**config.mk**
```make
export PLATFORM = ihp-sg13g2
export DESIGN_NAME = hub75_bcm_scheduler
export DESIGN_NICKNAME = d
export VERILOG_FILES = /design/src/rtl/hub75_pkg.sv /design/src/rtl/hub75_on_timer.sv /design/src/rtl/hub75_bcm_scheduler.sv
export SDC_FILE = /design/constraint.sdc
export NUM_CORES = 1
export LEC_CHECK = 0
export ABC_AREA = 0
export BUFFER_PORTS_ARGS = -buffer_cell sg13g2_buf_4
export CAP_MARGIN = 20
export CORE_MARGIN = 17
export CORE_UTILIZATION = 55
export CTS_CLUSTER_SIZE = 4
export DETAILED_ROUTE_END_ITERATION = 8
export PLACE_DENSITY = 0.78
export SYNTH_ARGS = -nofsm -noshare
export SYNTH_HDL_FRONTEND = slang
export SYNTH_SLANG_ARGS = --single-unit
```
**constraint.sdc**
```tcl
create_clock -name i_clk -period 1.5 [get_ports i_clk]
set_clock_uncertainty 0.15 [all_clocks]
set_input_delay 0.075 -clock i_clk [delete_from_list [all_inputs] [get_ports i_clk]]
set_output_delay 0.075 -clock i_clk [all_outputs]
set_load 0.005 [all_outputs]
```
**src/rtl/hub75_pkg.sv**
```systemverilog
// Shared state encoding and width helpers for the HUB75 BCM scheduler.
// Optional feature macro: HUB75_BRIGHTNESS_EN (global brightness scaling of on-times).
package hub75_pkg;

    typedef enum logic [2:0] {
        ST_IDLE,
        ST_SHIFT,
        ST_WAIT_ON,
        ST_BLANK,
        ST_LATCH,
        ST_UNBLANK
    } state_t;

    localparam int RGB_W    = 6;
    localparam int BRIGHT_W = 8;

    // One spare bit keeps the longest plane on-time from wrapping.
    function automatic int on_timer_width(input int base_on, input int planes);
        return $clog2(base_on << (planes - 1)) + 1;
    endfunction

endpackage

```
**src/rtl/hub75_on_timer.sv**
```systemverilog
// BCM on-timer: loads the lit duration of a plane, counts down to zero, flags zero.
// With HUB75_BRIGHTNESS_EN defined the load value is scaled by an 8-bit brightness.
module hub75_on_timer
    import hub75_pkg::*;
#(
    parameter int BASE_ON = 8,
    parameter int PLANES  = 4,
    parameter int PW      = 2,
    parameter int ON_W    = 7
) (
    input  logic                clk,
    input  logic                rst,
    input  logic                load,
    input  logic [PW-1:0]       plane,
`ifdef HUB75_BRIGHTNESS_EN
    input  logic [BRIGHT_W-1:0] brightness,
`endif
    output logic                zero
);

    localparam logic [ON_W-1:0] BASE = ON_W'(BASE_ON);

    logic [ON_W-1:0] count;
    logic [ON_W-1:0] load_value;
    logic [ON_W-1:0] plane_time;

    assign plane_time = BASE << plane;

`ifdef HUB75_BRIGHTNESS_EN
    localparam int PROD_W = ON_W + BRIGHT_W;

    logic [PROD_W-1:0] product;
    logic [ON_W-1:0]   scaled;

    assign product = PROD_W'(plane_time) * PROD_W'(brightness);
    assign scaled  = ON_W'(product >> BRIGHT_W);

    // Zero brightness keeps the panel dark; any other value lights at least one cycle.
    always_comb begin
        load_value = '0;
        if (brightness != '0) begin
            load_value = (scaled == '0) ? ON_W'(1) : scaled;
        end
    end
`else
    always_comb begin
        load_value = plane_time;
    end
`endif

    always_ff @(posedge clk or posedge rst) begin
        if (rst) begin
            count <= '0;
        end else if (load) begin
            count <= load_value;
        end else if (count != '0) begin
            count <= count - ON_W'(1);
        end
    end

    assign zero = (count == '0);

endmodule

```
**src/rtl/hub75_bcm_scheduler.sv**
```systemverilog
// HUB75 panel sequencer with binary-code-modulation brightness: shifts one row-pair per
// bit-plane while the previous plane stays lit. Optional macro: HUB75_BRIGHTNESS_EN.
module hub75_bcm_scheduler
    import hub75_pkg::*;
#(
    parameter  int COLS      = 64,
    parameter  int ROWS_HALF = 16,
    parameter  int PLANES    = 4,
    parameter  int BASE_ON   = 8,
    localparam int RW        = $clog2(ROWS_HALF),
    localparam int CW        = $clog2(COLS),
    localparam int PW        = $clog2(PLANES)
) (
    input  logic                 i_clk,
    input  logic                 i_rst,
    input  logic                 i_enable,
`ifdef HUB75_BRIGHTNESS_EN
    input  logic [BRIGHT_W-1:0]  i_brightness,
`endif
    output logic [RW+CW-1:0]     o_fb_addr,
    output logic [PW-1:0]        o_fb_plane,
    input  logic [RGB_W-1:0]     i_fb_rgb,
    output logic [1:0]           o_data_r,
    output logic [1:0]           o_data_g,
    output logic [1:0]           o_data_b,
    output logic                 o_clk_enable,
    output logic                 o_latch,
    output logic                 o_blank,
    output logic [RW-1:0]        o_row,
    output logic                 o_frame_start
);

    localparam int ON_W = on_timer_width(BASE_ON, PLANES);

    state_t             state;
    state_t             state_next;
    logic [RW-1:0]      sr;
    logic [PW-1:0]      sp;
    logic [CW:0]        col;
    logic [RW-1:0]      row_q;
    logic [RGB_W-1:0]   data_hold;
    logic [RGB_W-1:0]   rgb_now;
    logic               shift_en;
    logic               timer_load;
    logic               timer_zero;
    logic               last_col;
    logic               last_plane;
    logic               frame_end;

    assign last_col   = (col == (CW+1)'(COLS));
    assign last_plane = (sp == PW'(PLANES - 1));
    assign frame_end  = last_plane && (sr == RW'(ROWS_HALF - 1));

    always_ff @(posedge i_clk or posedge i_rst) begin
        if (i_rst) begin
            state <= ST_IDLE;
        end else begin
            state <= state_next;
        end
    end

    always_comb begin
        state_next    = state;
        shift_en      = 1'b0;
        timer_load    = 1'b0;
        o_latch       = 1'b0;
        o_frame_start = 1'b0;
        case (state)
            ST_IDLE: begin
                if (i_enable) begin
                    state_next = ST_SHIFT;
                end
            end
            ST_SHIFT: begin
                // Column 0 only issues an address; data for column c appears one cycle later.
                shift_en = (col != '0);
                if (last_col) begin
                    state_next = ST_WAIT_ON;
                end
            end
            ST_WAIT_ON: begin
                if (timer_zero) begin
                    state_next = ST_BLANK;
                end
            end
            ST_BLANK: begin
                state_next = ST_LATCH;
            end
            ST_LATCH: begin
                o_latch       = 1'b1;
                o_frame_start = (sr == '0) && (sp == '0);
                state_next    = ST_UNBLANK;
            end
            ST_UNBLANK: begin
                timer_load = 1'b1;
                state_next = (frame_end && !i_enable) ? ST_IDLE : ST_SHIFT;
            end
            default: begin
                state_next = ST_IDLE;
            end
        endcase
    end

    always_ff @(posedge i_clk or posedge i_rst) begin
        if (i_rst) begin
            sr    <= '0;
            sp    <= '0;
            col   <= '0;
            row_q <= '0;
        end else begin
            case (state)
                ST_IDLE: begin
                    sr  <= '0;
                    sp  <= '0;
                    col <= '0;
                end
                ST_SHIFT: begin
                    col <= last_col ? '0 : col + (CW+1)'(1);
                end
                ST_LATCH: begin
                    row_q <= sr;
                end
                ST_UNBLANK: begin
                    // Plane is the inner loop, row-pair the outer loop.
                    col <= '0;
                    if (last_plane) begin
                        sp <= '0;
                        sr <= frame_end ? '0 : sr + RW'(1);
                    end else begin
                        sp <= sp + PW'(1);
                    end
                end
                default: begin
                end
            endcase
        end
    end

    always_ff @(posedge i_clk or posedge i_rst) begin
        if (i_rst) begin
            data_hold <= '0;
        end else if (shift_en) begin
            data_hold <= i_fb_rgb;
        end
    end

    hub75_on_timer #(
        .BASE_ON (BASE_ON),
        .PLANES  (PLANES),
        .PW      (PW),
        .ON_W    (ON_W)
    ) u_on_timer (
        .clk        (i_clk),
        .rst        (i_rst),
        .load       (timer_load),
        .plane      (sp),
`ifdef HUB75_BRIGHTNESS_EN
        .brightness (i_brightness),
`endif
        .zero       (timer_zero)
    );

    // Pixel bits pass straight through on shift cycles so they line up with the shift clock.
    assign rgb_now = shift_en ? i_fb_rgb : data_hold;

    assign o_data_r     = {rgb_now[5], rgb_now[2]};
    assign o_data_g     = {rgb_now[4], rgb_now[1]};
    assign o_data_b     = {rgb_now[3], rgb_now[0]};
    assign o_fb_addr    = {sr, col[CW-1:0]};
    assign o_fb_plane   = sp;
    assign o_clk_enable = shift_en;
    assign o_row        = row_q;
    assign o_blank      = timer_zero;

endmodule

```
## Yosys cells after proc, flatten, opt, wreduce, memory -nomap -nowiden

Cells that the tools add are included.

| storage, ports and cells | value |
|---|---|
| bits in registers | 33 |
| logic and storage cells | 59 |
| input port bits | 9 |
| output and inout bits | 26 |

| cells by class | value |
|---|---|
| eq/ne operators | 12 |
| multiplexer cells | 19 |
| reductions and logical operators | 16 |
| shift-type cells | 1 |
| $add $sub $neg | 4 |

Operators with widths:

| kind | count |
|---|---|
| $mux W7 | 3 |
| $pmux W3 S6 | 1 |
| $pmux W7 S2 | 1 |
| $reduce_bool A7 Y1 | 2 |
| $mux W3 | 3 |
| $mux W4 | 2 |
| $ne A2 B2 Y1 const B | 4 |
| $pmux W4 S2 | 1 |
| $add A7 B1 Y7 const B | 1 |
| $eq A7 B7 Y1 const B | 1 |
| $logic_not A7 Y1 | 1 |
| $shl A4 B2 Y7 const A | 1 |
| $sub A7 B1 Y7 const B | 1 |
| $eq A3 B2 Y1 const B | 2 |
| $eq A3 B3 Y1 const B | 2 |
| $mux W6 | 1 |
| $reduce_bool A2 Y1 | 3 |
| $mux W1 | 5 |
| $add A4 B1 Y4 const B | 1 |
| $eq A4 B4 Y1 const B | 1 |
| $logic_not A4 Y1 | 1 |
| $pmux W2 S2 | 1 |
| $eq A3 B1 Y1 const B | 1 |
| $logic_and A1 B1 Y1 | 3 |
| other kinds (9) | 9 |

## Depth between registers and ports, before layout

Gate-level depths: netlist of the first run.

| depth | value |
|---|---|
| depth after elaboration | 5 |
| mapped depth | 6 |
| depth with buffers taken out | 4 |

## Cells and area by module

A second synthesis of the first run with hierarchy kept.

| second synthesis, totals | value |
|---|---|
| cells, all modules | 194 |
| area, all modules | 3200.4 um2 |

By module, submodules not included:

| module | cells each | area each (um2) | instances | seq. area each (um2) |
|---|---|---|---|---|
| hub75_bcm_scheduler | 148 | 2480.1 | 1 | 1273.7 |
| hub75_on_timer | 46 | 720.3 | 1 | 342.9 |

## Least setup slack after synthesis of the first run

OpenSTA, ideal clock, no wires.

| timing | value |
|---|---|
| path type | reg-to-reg |
| start point | register col[2] |
| end point | register data_hold[0] |
| setup slack | 0.375 ns |
| clock period less this slack | 1.125 ns |
| required time | 1.227 ns |
| setup time | 0.123 ns |
| arrival time | 0.852 ns |
| path buffers | 0 |
| cell stages (with the launch flop) | 5 |
| cells stage by stage | dfrbpq_1 > or4_1 > nor3_2 > a21oi_2 > mux2_1 |

| on the way | value |
|---|---|
| cells in the longest elaborated chain, start to end | 3 |

RTL lines:

| what | RTL line | source |
|---|---|---|
| from (decl) | hub75_bcm_scheduler.sv:39 | `logic [CW:0] col;` |
| from (signal assigned) | hub75_bcm_scheduler.sv:118 | `col <= last_col ? '0 : col + (CW+1)'(1);` |
| $reduce_bool A7 Y1 | hub75_bcm_scheduler.sv:76 | `shift_en = (col != '0);` |
| $mux W1 | hub75_bcm_scheduler.sv:68 | `case (state)` |
| named net o_clk_enable | hub75_bcm_scheduler.sv:26 | `output logic o_clk_enable,` |
| $mux W6 | -- |  |
| named net o_data_b[0] | hub75_bcm_scheduler.sv:25 | `output logic [1:0] o_data_b,` |
| to (signal assigned) | hub75_bcm_scheduler.sv:143 | `data_hold <= i_fb_rgb;` |
| to (decl) | hub75_bcm_scheduler.sv:41 | `logic [RGB_W-1:0] data_hold;` |

The timed path passes the listed nets, and every way through them passes these cells.
A chain may end at the register's enable or synchronous reset.

## Worst setup path in the final report of the first run

| timing | value |
|---|---|
| start point | register col[2] |
| end point | output port o_data_r[1] |

| on the way | value |
|---|---|
| cells in the longest elaborated chain, start to end | 3 |

RTL lines:

| what | RTL line | source |
|---|---|---|
| $reduce_bool A7 Y1 | hub75_bcm_scheduler.sv:76 |  |
| $mux W1 | hub75_bcm_scheduler.sv:68 |  |
| $mux W6 | -- |  |
| to (decl) | hub75_bcm_scheduler.sv:23 | `output logic [1:0] o_data_r,` |

Every way passes these cells.

==> reports/metrics.cfg, run 1 <==
[outcome]
status=finished clean

[clock_tree]
numCtsBuffers=9
clock_latency_ns=0.22
root_buffer=buf_4
path_clk_slew_ns=0.04
ctsHtreeMaxLevel=3
cts.sinks=33
clockBufferDepth=2
tritoncts=built

[global_route]
grt_pass1_vias=1486
grt_use_total_pct=6.996
overflow=0
grt_max_degree=9
grt_pass1_wl_microns=9201
antenna_found_initial=0

[worst_setup_path]
cp.buffers_inverters=2
cpPeakStageDelay_ns=0.21
crit_arrival_ns=1.23
cp.depth=6
cpMostUsedCell=buf_8
crit_required_ns=1.27
cp-end-kind=primary output
worstPathMaxFanout=7
cp_slowest_cell=or4_1
critPathKind=reg2out
path_cells=or4_1 > nor3_2 > a21oi_2 > buf_8 > mux2_1 > buf_8
reg2reg_depth=4
worstSetupStartpointType=flop
cpLargestDelayFamily=simple AND/OR/NAND/NOR gates

[sta]
slew_viol_final=0
setup_viol=0
tightest_slew_ns=0.2615
rsz0062_at_grt=yes
fin_crit_ns=1.453
fmax_mhz=688.1
min_period_over_period_pct=96.88
relSlewSlack_pct=89.57
fanout_violations=0
hold_viol=0

[synthesis]
synthTopCellsByArea=dfrbpq_1, mux2_1, o21ai_1, nor3_1, a21oi_1
yosysTopAreaCellShare_pct=52.23
ys_ff_latch=33
synth_area_per_cell_sq_um=17.49
synth_cell_types=34
synthMuxAreaShare_pct=7.034
yosys.area_share.simple_pct=21.28
synth_comb_area_leader=simple AND/OR/NAND/NOR gates
synth_compound_area_share_pct=12.83
yosysTopAreaCell=dfrbpq_1
synth-main-ff-cell=dfrbpq_1
synth_xor_area_share_pct=1.407
syn-num-nets=186
ys_seq_area_share_pct=52.23
syn_inst=177
synth_warnings=1
syn-cell-area_sq_um=3095

[placed_design]
hpwl_microns=4114
gp_congestion=0.4617
dpl-instance-area_sq_um=3571
port_buffers=34

[finish]
finalInstanceArea_sq_um=3990
n_antenna_cell=0
drive_above_1_share_pct=23.67
syn2layout_area_growth_pct=28.90
fin_nets=249
post-route-util_pct=74.67

[detailed_routing]
firstDrtPassIters=4
drt-initial-drc-count=95
ant_nets=0
route.detailed.drc=0
vias_per_cell=6.196
vias=1518
routed_wirelength_microns=5917
routedWlPerCell_microns=24.15

[power_and_ir_drop]
p_per_area_nw_per_um2=425.6
p_total_mw=1.698
vdd_drop_max_mv=3.152
p_leak_nw=116.4

[die]
fp-row-count=19
die_w_microns=109.0
nWellTaps=0
die_y_microns=109.0
ioPinCount=35
die_area_sq_um=11890
start_util_pct=57.93
design.core.area_sq_um=5343

[run]
max-cap-violations=0

[worst_hold_path]
hold_class=in2async

==> stage by stage <==
step,setup WS (ns),TNS [ns],hold slack (ns),instances
after floorplan,0.3747,0,0.07340,177
after global placement,0.2866,0,0.1362,210
after detailed placement,0.2317,0,0.1398,210
after CTS,0.03354,0,0.04295,234
after global routing,-0.04335,-0.1393,0.04637,245
final,0.04679,0,0.04317,245
==> routing by layer <==
| metal | share of wire (%) | GRT usage, % | routed length [microns] |
|---|---|---|---|
| Metal5 | 0 | 0 | 0 |
| Metal4 | 1.7 | 0 | 99 |
| Metal3 | 38 | 9.180 | 2265 |
| Metal2 | 60 | 20.41 | 3553 |
==> timing repair <==
action / 4_1_cts / 5_1_grt
hold buffers: 7 / 0
setup buffers: 1 / 11
gates resized for setup: 1 / 5
pin swaps: 1 / 3
endpoints found under the setup margin: 3 / 7
endpoints found under the hold margin: 7 / 0
==> layout make-up <==
type	instances	area [sq um]
clock buffers	9	130.6
clock inverters	7	38.10
fillers	223	1354
inverters	8	45.36
multi-input cells	122	1317
flip-flops and latches	33	1622
repair buffers	66	836.4
==> flip-flops by register name (all words and copies together), names as in the netlist <==
name / flops
data_hold: 6
o_fb_plane: 2
col: 7
u_on_timer.count: 7
sr: 4
state: 3
o_row: 4
==> cell usage in the layout (no fill, tap or decap), drive strengths merged, types with 4 or more instances in the layout <==
cell type / count
buf: 68
dfrbpq: 33
o21ai: 21
inv: 15
mux2: 12
nand2: 10
nor3: 10
nor2: 10
a21oi: 9
nand3: 7
dlygate4sd3: 7
nand2b: 6
a22oi: 5
nor4: 4
a21o: 4
nor2b: 4
==> cell families (layout without fill, tap and decap cells) <==
kind of cell           after synthesis  after routing
buffers and inverters               22             90
XOR/XNOR                             3              3
AO/OA/AOI/OAI                       40             40
multiplexers                        12             12
flip-flops                          33             33
AND/OR/NAND/NOR                     67             67
==> report_power, final <==
group	total [mW]	internal [mW]	switching (mW)
logic	0.0570	0.0360	0.0210
clock network	0.464	0.234	0.230
registers	1.18	1.18	0.00153
total	1.70	1.45	0.252
==> cell usage after synthesis, types with 2 or more instances <==
cell and instances:
nor2b_2 2, o21ai_1 21, nand2_1 10, nand3b_1 2, and3_1 3, a21oi_1 8, nor4_1 4, nor2b_1 2
a22oi_1 5, or4_1 3, buf_1 9, or3_1 2, nor2_2 2, dfrbpq_1 33, nor3_1 9, nand3_1 7
nor2_1 8, a21o_1 4, mux2_1 12, inv_1 7, buf_2 4, nand2b_1 5, nand4_1 2, xnor2_1 2
and2_1 2
==> path summary, 6_finish.rpt <==
path,from,to,slack (ns)
worst max-delay path,col[2],o_data_r[1],0.05
worst min-delay path,i_rst,col[6],0.04
worst max register to register,state[2],o_row[2],0.28
worst min register to register,col[4],col[4],0.16
max in group asynchronous,i_rst,o_row[0],0.82
min in group i_clk,col[4],col[4],0.16
Note: power is estimated with default switching activity, not from simulation.
==> inputs of run 2 (changes only) <==
--- a/config.mk
+++ b/config.mk
@@ -13,6 +13,7 @@
 export CTS_CLUSTER_SIZE = 4
 export DETAILED_ROUTE_END_ITERATION = 8
 export PLACE_DENSITY = 0.78
+export REMOVE_ABC_BUFFERS = 1
 export SYNTH_ARGS = -nofsm -noshare
 export SYNTH_HDL_FRONTEND = slang
 export SYNTH_SLANG_ARGS = --single-unit
==> reports/metrics.cfg, run 2 (synthesis results as in run 1) <==
[global_route]
overflow=0  ; unchanged
grt_pass1_vias=1497  ; +0.74%
antenna_found_initial=0  ; unchanged
grt_pass1_wl_microns=9655  ; +4.9%
grt_max_degree=9  ; unchanged
grt_use_total_pct=7.349  ; +0.35 points

[power_and_ir_drop]
p_per_area_nw_per_um2=426.2  ; +0.15%
p_leak_nw=117.8  ; +1.2%
vdd_drop_max_mv=5.149  ; +63%

[detailed_routing]
firstDrtPassIters=4  ; unchanged
routedWlPerCell_microns=24.43  ; +1.1%
routed_wirelength_microns=5960  ; +0.73%
vias_per_cell=6.168  ; -0.45%
route.detailed.drc=0  ; unchanged
vias=1505  ; -0.86%
drt-initial-drc-count=153  ; +61%
ant_nets=0  ; unchanged

[sta]
min_period_over_period_pct=94.78  ; -2.1 points
tightest_slew_ns=0.2637  ; +0.002194 ns
fanout_violations=0  ; unchanged
setup_viol=0  ; unchanged
slew_viol_final=0  ; unchanged
hold_slack_ns=0.1718  ; +0.1287 ns
hold_viol=0  ; unchanged
relSlewSlack_pct=89.48  ; about the same
fmax_mhz=703.4  ; +2.2%
fin_crit_ns=1.422  ; -0.03155 ns

[die]
nWellTaps=0  ; unchanged
die_area_sq_um=11890  ; unchanged
fp-row-count=19  ; unchanged
ioPinCount=35  ; unchanged
die_w_microns=109.0  ; unchanged
design.core.area_sq_um=5343  ; unchanged
start_util_pct=57.93  ; unchanged
die_y_microns=109.0  ; unchanged

[placed_design]
port_buffers=34  ; unchanged
hpwl_microns=4261  ; +3.6%
gp_congestion=0.4733  ; +2.5%
dpl.cell_count=210  ; unchanged

[clock_tree]
tritoncts=built
root_buffer=buf_4
clockBufferDepth=2  ; unchanged
clock_latency_ns=0.22  ; about the same
numCtsBuffers=9  ; unchanged
ctsHtreeMaxLevel=3  ; unchanged
cts.sinks=33  ; unchanged
path_clk_slew_ns=0.04  ; about the same

[worst_setup_path]
critPathKind=reg2out
worstSetupStartpointType=flop
crit_required_ns=1.27  ; about the same
worstPathMaxFanout=7  ; unchanged
reg2reg_depth=5  ; +1
cp_slowest_cell=dfrbpq_1
crit_arrival_ns=1.20  ; -0.03 ns
cp-end-kind=primary output
cpPeakStageDelay_ns=0.25  ; +0.04 ns
path_cells=nor2b_2 > nand2b_2 > a21oi_2 > buf_8 > mux2_1 > buf_4

[finish]
finalNonFillerCells=244  ; -0.41%
top_regs=col x7, u_on_timer.count x7, data_hold x6
layout_common_cells=buf_4, dfrbpq_1, buf_1, o21ai_1, inv_1
drive_above_1_share_pct=22.95  ; -0.72 points
fin_nets=248  ; -0.40%
syn2layout_area_growth_pct=27.96
final_common_cell=buf_4
n_antenna_cell=0  ; unchanged

[run]
max-cap-violations=0  ; unchanged

[worst_hold_path]
min_path_cells=2
hold_class=reg2reg

[outcome]
status=finished clean

==> run 2: cell count changes in the layout (fill, tap and decap cells not counted) <==
| cell | before | now |
|---|---|---|
| buf_2 | 2 | 0 |
| buf_4 | 40 | 43 |
| buf_8 | 4 | 1 |
| dlygate4sd3_1 | 7 | 8 |
==> run 2: cell type report <==
type	instances	area (sq um)
clock buffer	9	130.6
clock inverter	7	38.10
fill	230	1383
inverter	8	45.36
multi-input combinational	122	1317
sequential	33	1622
timing repair buffer	65	807.4
==> run 2: worst max-delay path: cells and delay by family (launching register included) <==
kind	cells	cell delay (ns)
compound gates	1	0.09
simple gates	2	0.25
flops	1	0.25
buf+inv	2	0.19
mux	1	0.18
==> run 2: where the power goes <==
group / internal, mW / switching (mW)
Combinational: 0.0336 / 0.0225
Clock: 0.234 / 0.220
Sequential: 1.18 / 0.00184
Total: 1.44 / 0.245
==> run 2: worst paths after layout <==
path                                      from             endpoint  slack [ns]
setup reg to reg                      state[0]               col[5]        0.24
max in group asynchronous                i_rst             o_row[2]        0.53
min in group asynchronous                i_rst        o_fb_plane[0]        0.37
hold / removal             u_on_timer.count[6]  u_on_timer.count[6]        0.17
setup / recovery                      state[0]          o_data_b[0]        0.08
hold reg to reg            u_on_timer.count[6]  u_on_timer.count[6]        0.17
==> run 2: routing by layer <==
metal / global-route usage (%) / up-vias / routed length [microns]
Metal1: - / 785 / -
Metal4: 0 / 0 / 206
Metal3: 9.388 / 37 / 2212
Metal5: 0 / - / 0
Metal2: 21.79 / 683 / 3541
==> run 2: timing repair <==
| item | in CTS | in global routing |
|---|---|---|
| endpoints found under the hold margin | 8 | 0 |
| hold buffers | 8 | 0 |
| setup buffers | 2 | 8 |
| endpoints found under the setup margin | 6 | 7 |
| gates resized for setup | 0 | 3 |
| pin swaps | 1 | 3 |
==> run 2: through the flow <==
step | setup slack (ns) | power, mW | util [%] | area (sq um) | setup TNS [ns]
2_1_floorplan | 0.2944 | 1.203 | - | 2979 | 0
5_1_grt | -0.006233 | 1.736 | 74.13 | 3961 | -0.009756
3_5_place_dp | 0.2026 | 1.232 | 66.76 | 3567 | 0
3_3_place_gp | 0.2681 | 1.230 | 66.76 | 3567 | 0
4_1_cts | 0.007115 | 1.694 | 72.94 | 3897 | 0
6_report | 0.07834 | 1.688 | 74.13 | 3961 | 0
==> inputs of run 3 (changes only) <==
--- a/config.mk
+++ b/config.mk
@@ -13,6 +13,7 @@
 export CTS_CLUSTER_SIZE = 4
 export DETAILED_ROUTE_END_ITERATION = 8
 export PLACE_DENSITY = 0.78
+export RECOVER_POWER = 50
 export REMOVE_ABC_BUFFERS = 1
 export SYNTH_ARGS = -nofsm -noshare
 export SYNTH_HDL_FRONTEND = slang
==> reports/metrics.cfg, run 3 (synthesis results as in run 1) <==
[sta]
fin_crit_ns=1.418  ; -0.003376 ns
hold_slack_ns=0.1690  ; -0.002829 ns
tns_ns=0  ; unchanged
relSlewSlack_pct=89.45  ; about the same
slew_viol_final=0  ; unchanged
fmax_mhz=705.1  ; +0.24%
min_period_over_period_pct=94.55  ; -0.23 points
tightest_slew_ns=0.2644  ; +0.0007005 ns
setup_viol=0  ; unchanged
fanout_violations=0  ; unchanged
hold_viol=0  ; unchanged

[worst_setup_path]
cpLargestDelayFamily=simple AND/OR/NAND/NOR gates
critPathKind=reg2out
r2r-end=col[5]
reg2reg_depth=5  ; unchanged
path_cells=or4_1 > nor3_2 > a21oi_2 > buf_8 > mux2_1 > buf_4
cp.buffers_inverters=2  ; unchanged
ff2ff_setup_slack_ns=0.25  ; about the same
crit_required_ns=1.27  ; about the same
cp.depth=6  ; unchanged
cpPeakStageDelay_ns=0.21  ; -0.04 ns
crit_arrival_ns=1.19  ; about the same
cp-end-kind=primary output
r2r_start=state[0]
cp_slowest_cell=dfrbpq_2
worstSetupStartpointType=flop
worstPathMaxFanout=7  ; unchanged

[clock_tree]
clockBufferDepth=2  ; unchanged
clock_latency_ns=0.22  ; about the same
path_clk_slew_ns=0.04  ; about the same
tritoncts=built
ctsHtreeMaxLevel=3  ; unchanged
cts.sinks=33  ; unchanged
numCtsBuffers=9  ; unchanged
root_buffer=buf_4

[power_and_ir_drop]
p_int_mw=1.443  ; about the same
vdd_drop_max_mv=5.156  ; +0.13%
pwr-share-seq_pct=69.8  ; about the same
p_total_mw=1.687  ; about the same
combPwrFrac_pct=3.3  ; about the same
pwr-share-clk_pct=26.9  ; about the same
p_per_area_nw_per_um2=425.9  ; about the same
switchingPower_mw=0.2438  ; -0.41%
netSwitchingFraction_pct=14.45  ; -0.049 points
p_leak_nw=115.0  ; -2.4%

[worst_hold_path]
hold_path_end=o_row[2]
min-delay-start=o_row[2]
hold_class=reg2reg
min_path_cells=1  ; -1

[outcome]
status=finished clean

[finish]
post-route-util_pct=74.13  ; unchanged
syn2layout_area_growth_pct=27.96  ; unchanged
layout_common_cells=dfrbpq_1, buf_4, buf_1, o21ai_1, dlygate4sd2_1
top_regs=col x7, u_on_timer.count x7, data_hold x6
drive_above_1_share_pct=16.39  ; -6.6 points
fin_nets=248  ; unchanged
n_antenna_cell=0  ; unchanged
final_common_cell=dfrbpq_1
finalNonFillerCells=244  ; unchanged

[die]
die_y_microns=109.0  ; unchanged
die_w_microns=109.0  ; unchanged
fp-row-count=19  ; unchanged
nWellTaps=0  ; unchanged
start_util_pct=57.93  ; unchanged
die_area_sq_um=11890  ; unchanged
design.core.area_sq_um=5343  ; unchanged
ioPinCount=35  ; unchanged

[detailed_routing]
vias=1502  ; -0.20%
routedWlPerCell_microns=24.53  ; +0.44%
ant_nets=0  ; unchanged
route.detailed.drc=0  ; unchanged
drt-initial-drc-count=171  ; +12%
routed_wirelength_microns=5986  ; +0.44%
firstDrtPassIters=4  ; unchanged
vias_per_cell=6.156  ; -0.20%

[global_route]
grt_max_degree=9  ; unchanged
antenna_found_initial=0  ; unchanged
grt_use_total_pct=7.349  ; unchanged
overflow=0  ; unchanged
grt_pass1_vias=1497  ; unchanged
grt_pass1_wl_microns=9655  ; unchanged

[run]
max-cap-violations=0  ; unchanged

[placed_design]
hpwl_microns=4261  ; unchanged
dpl.cell_count=210  ; unchanged
gp_congestion=0.4733  ; unchanged
port_buffers=34  ; unchanged

## run 3: changes by cell type in the layout (fill, tap and decap cells not counted)
cell / change
dlygate4sd2_1: +16
buf_4: -16
## run 3: worst reg2reg max path: stages (launching register included)
cell	delay, ns
dfrbpq_1	0.25
buf_1	0.17
inv_2	0.11
a21o_1	0.21
a21o_1	0.13
mux2_1	0.11
## run 3: layer usage
| metal | vias up | track usage [%] | routed length, microns | share of wire (%) |
|---|---|---|---|---|
| Metal2 | 678 | 21.79 | 3579 | 60 |
| Metal3 | 39 | 9.388 | 2224 | 37 |
| Metal1 | 785 | - | - | - |
| Metal4 | 0 | 0 | 183 | 3.1 |
| Metal5 | - | 0 | 0 | 0 |
## run 3: stage by stage
step | area (sq um) | worst slack, ns
after detailed placement | 3567 | 0.2026
after floorplan | 2979 | 0.2944
final | 3961 | 0.08171
after global routing | 3961 | -0.005956
after global placement | 3567 | 0.2681
after CTS | 3897 | 0.007115
## run 3: worst max-delay path by stage
stage          startpoint      endpoint  slack (ns)
3_5_place_dp     state[0]   o_data_r[0]        0.20
5_1_grt            col[4]   o_data_b[0]      -0.006
4_1_cts            col[2]   o_data_r[0]       0.007
3_3_place_gp       col[2]   o_data_b[0]        0.27
2_1_floorplan    state[0]  data_hold[0]        0.29
6_report           col[4]   o_data_b[0]        0.08
## run 3: power by group through the flow
stage / clock (mW) / combinational [mW] / sequential (mW)
floorplan: 0 / 0.0136 / 1.19
CTS: 0.461 / 0.0553 / 1.18
global route: 0.499 / 0.0597 / 1.18
finish: 0.453 / 0.0558 / 1.18
detailed placement: 0 / 0.0417 / 1.19
global placement: 0 / 0.0401 / 1.19
## run 3: what timing repair did
| item | 4_1_cts | 5_1_grt |
|---|---|---|
| hold endpoints to repair | 8 | 0 |
| cloned | 0 | 0 |
| pin swaps | 1 | 3 |
| hold buffers | 8 | 0 |
| setup endpoints to repair | 6 | 7 |
| setup buffers | 2 | 8 |
| resized for setup | 0 | 3 |
## run 3: cell type report
type / count / area (sq um)
inverter: 8 / 45.36
clock inverter: 7 / 38.10
sequential: 33 / 1622
clock buffer: 9 / 130.6
timing repair buffer: 65 / 807.4
fill: 230 / 1383
multi-input combinational: 122 / 1317
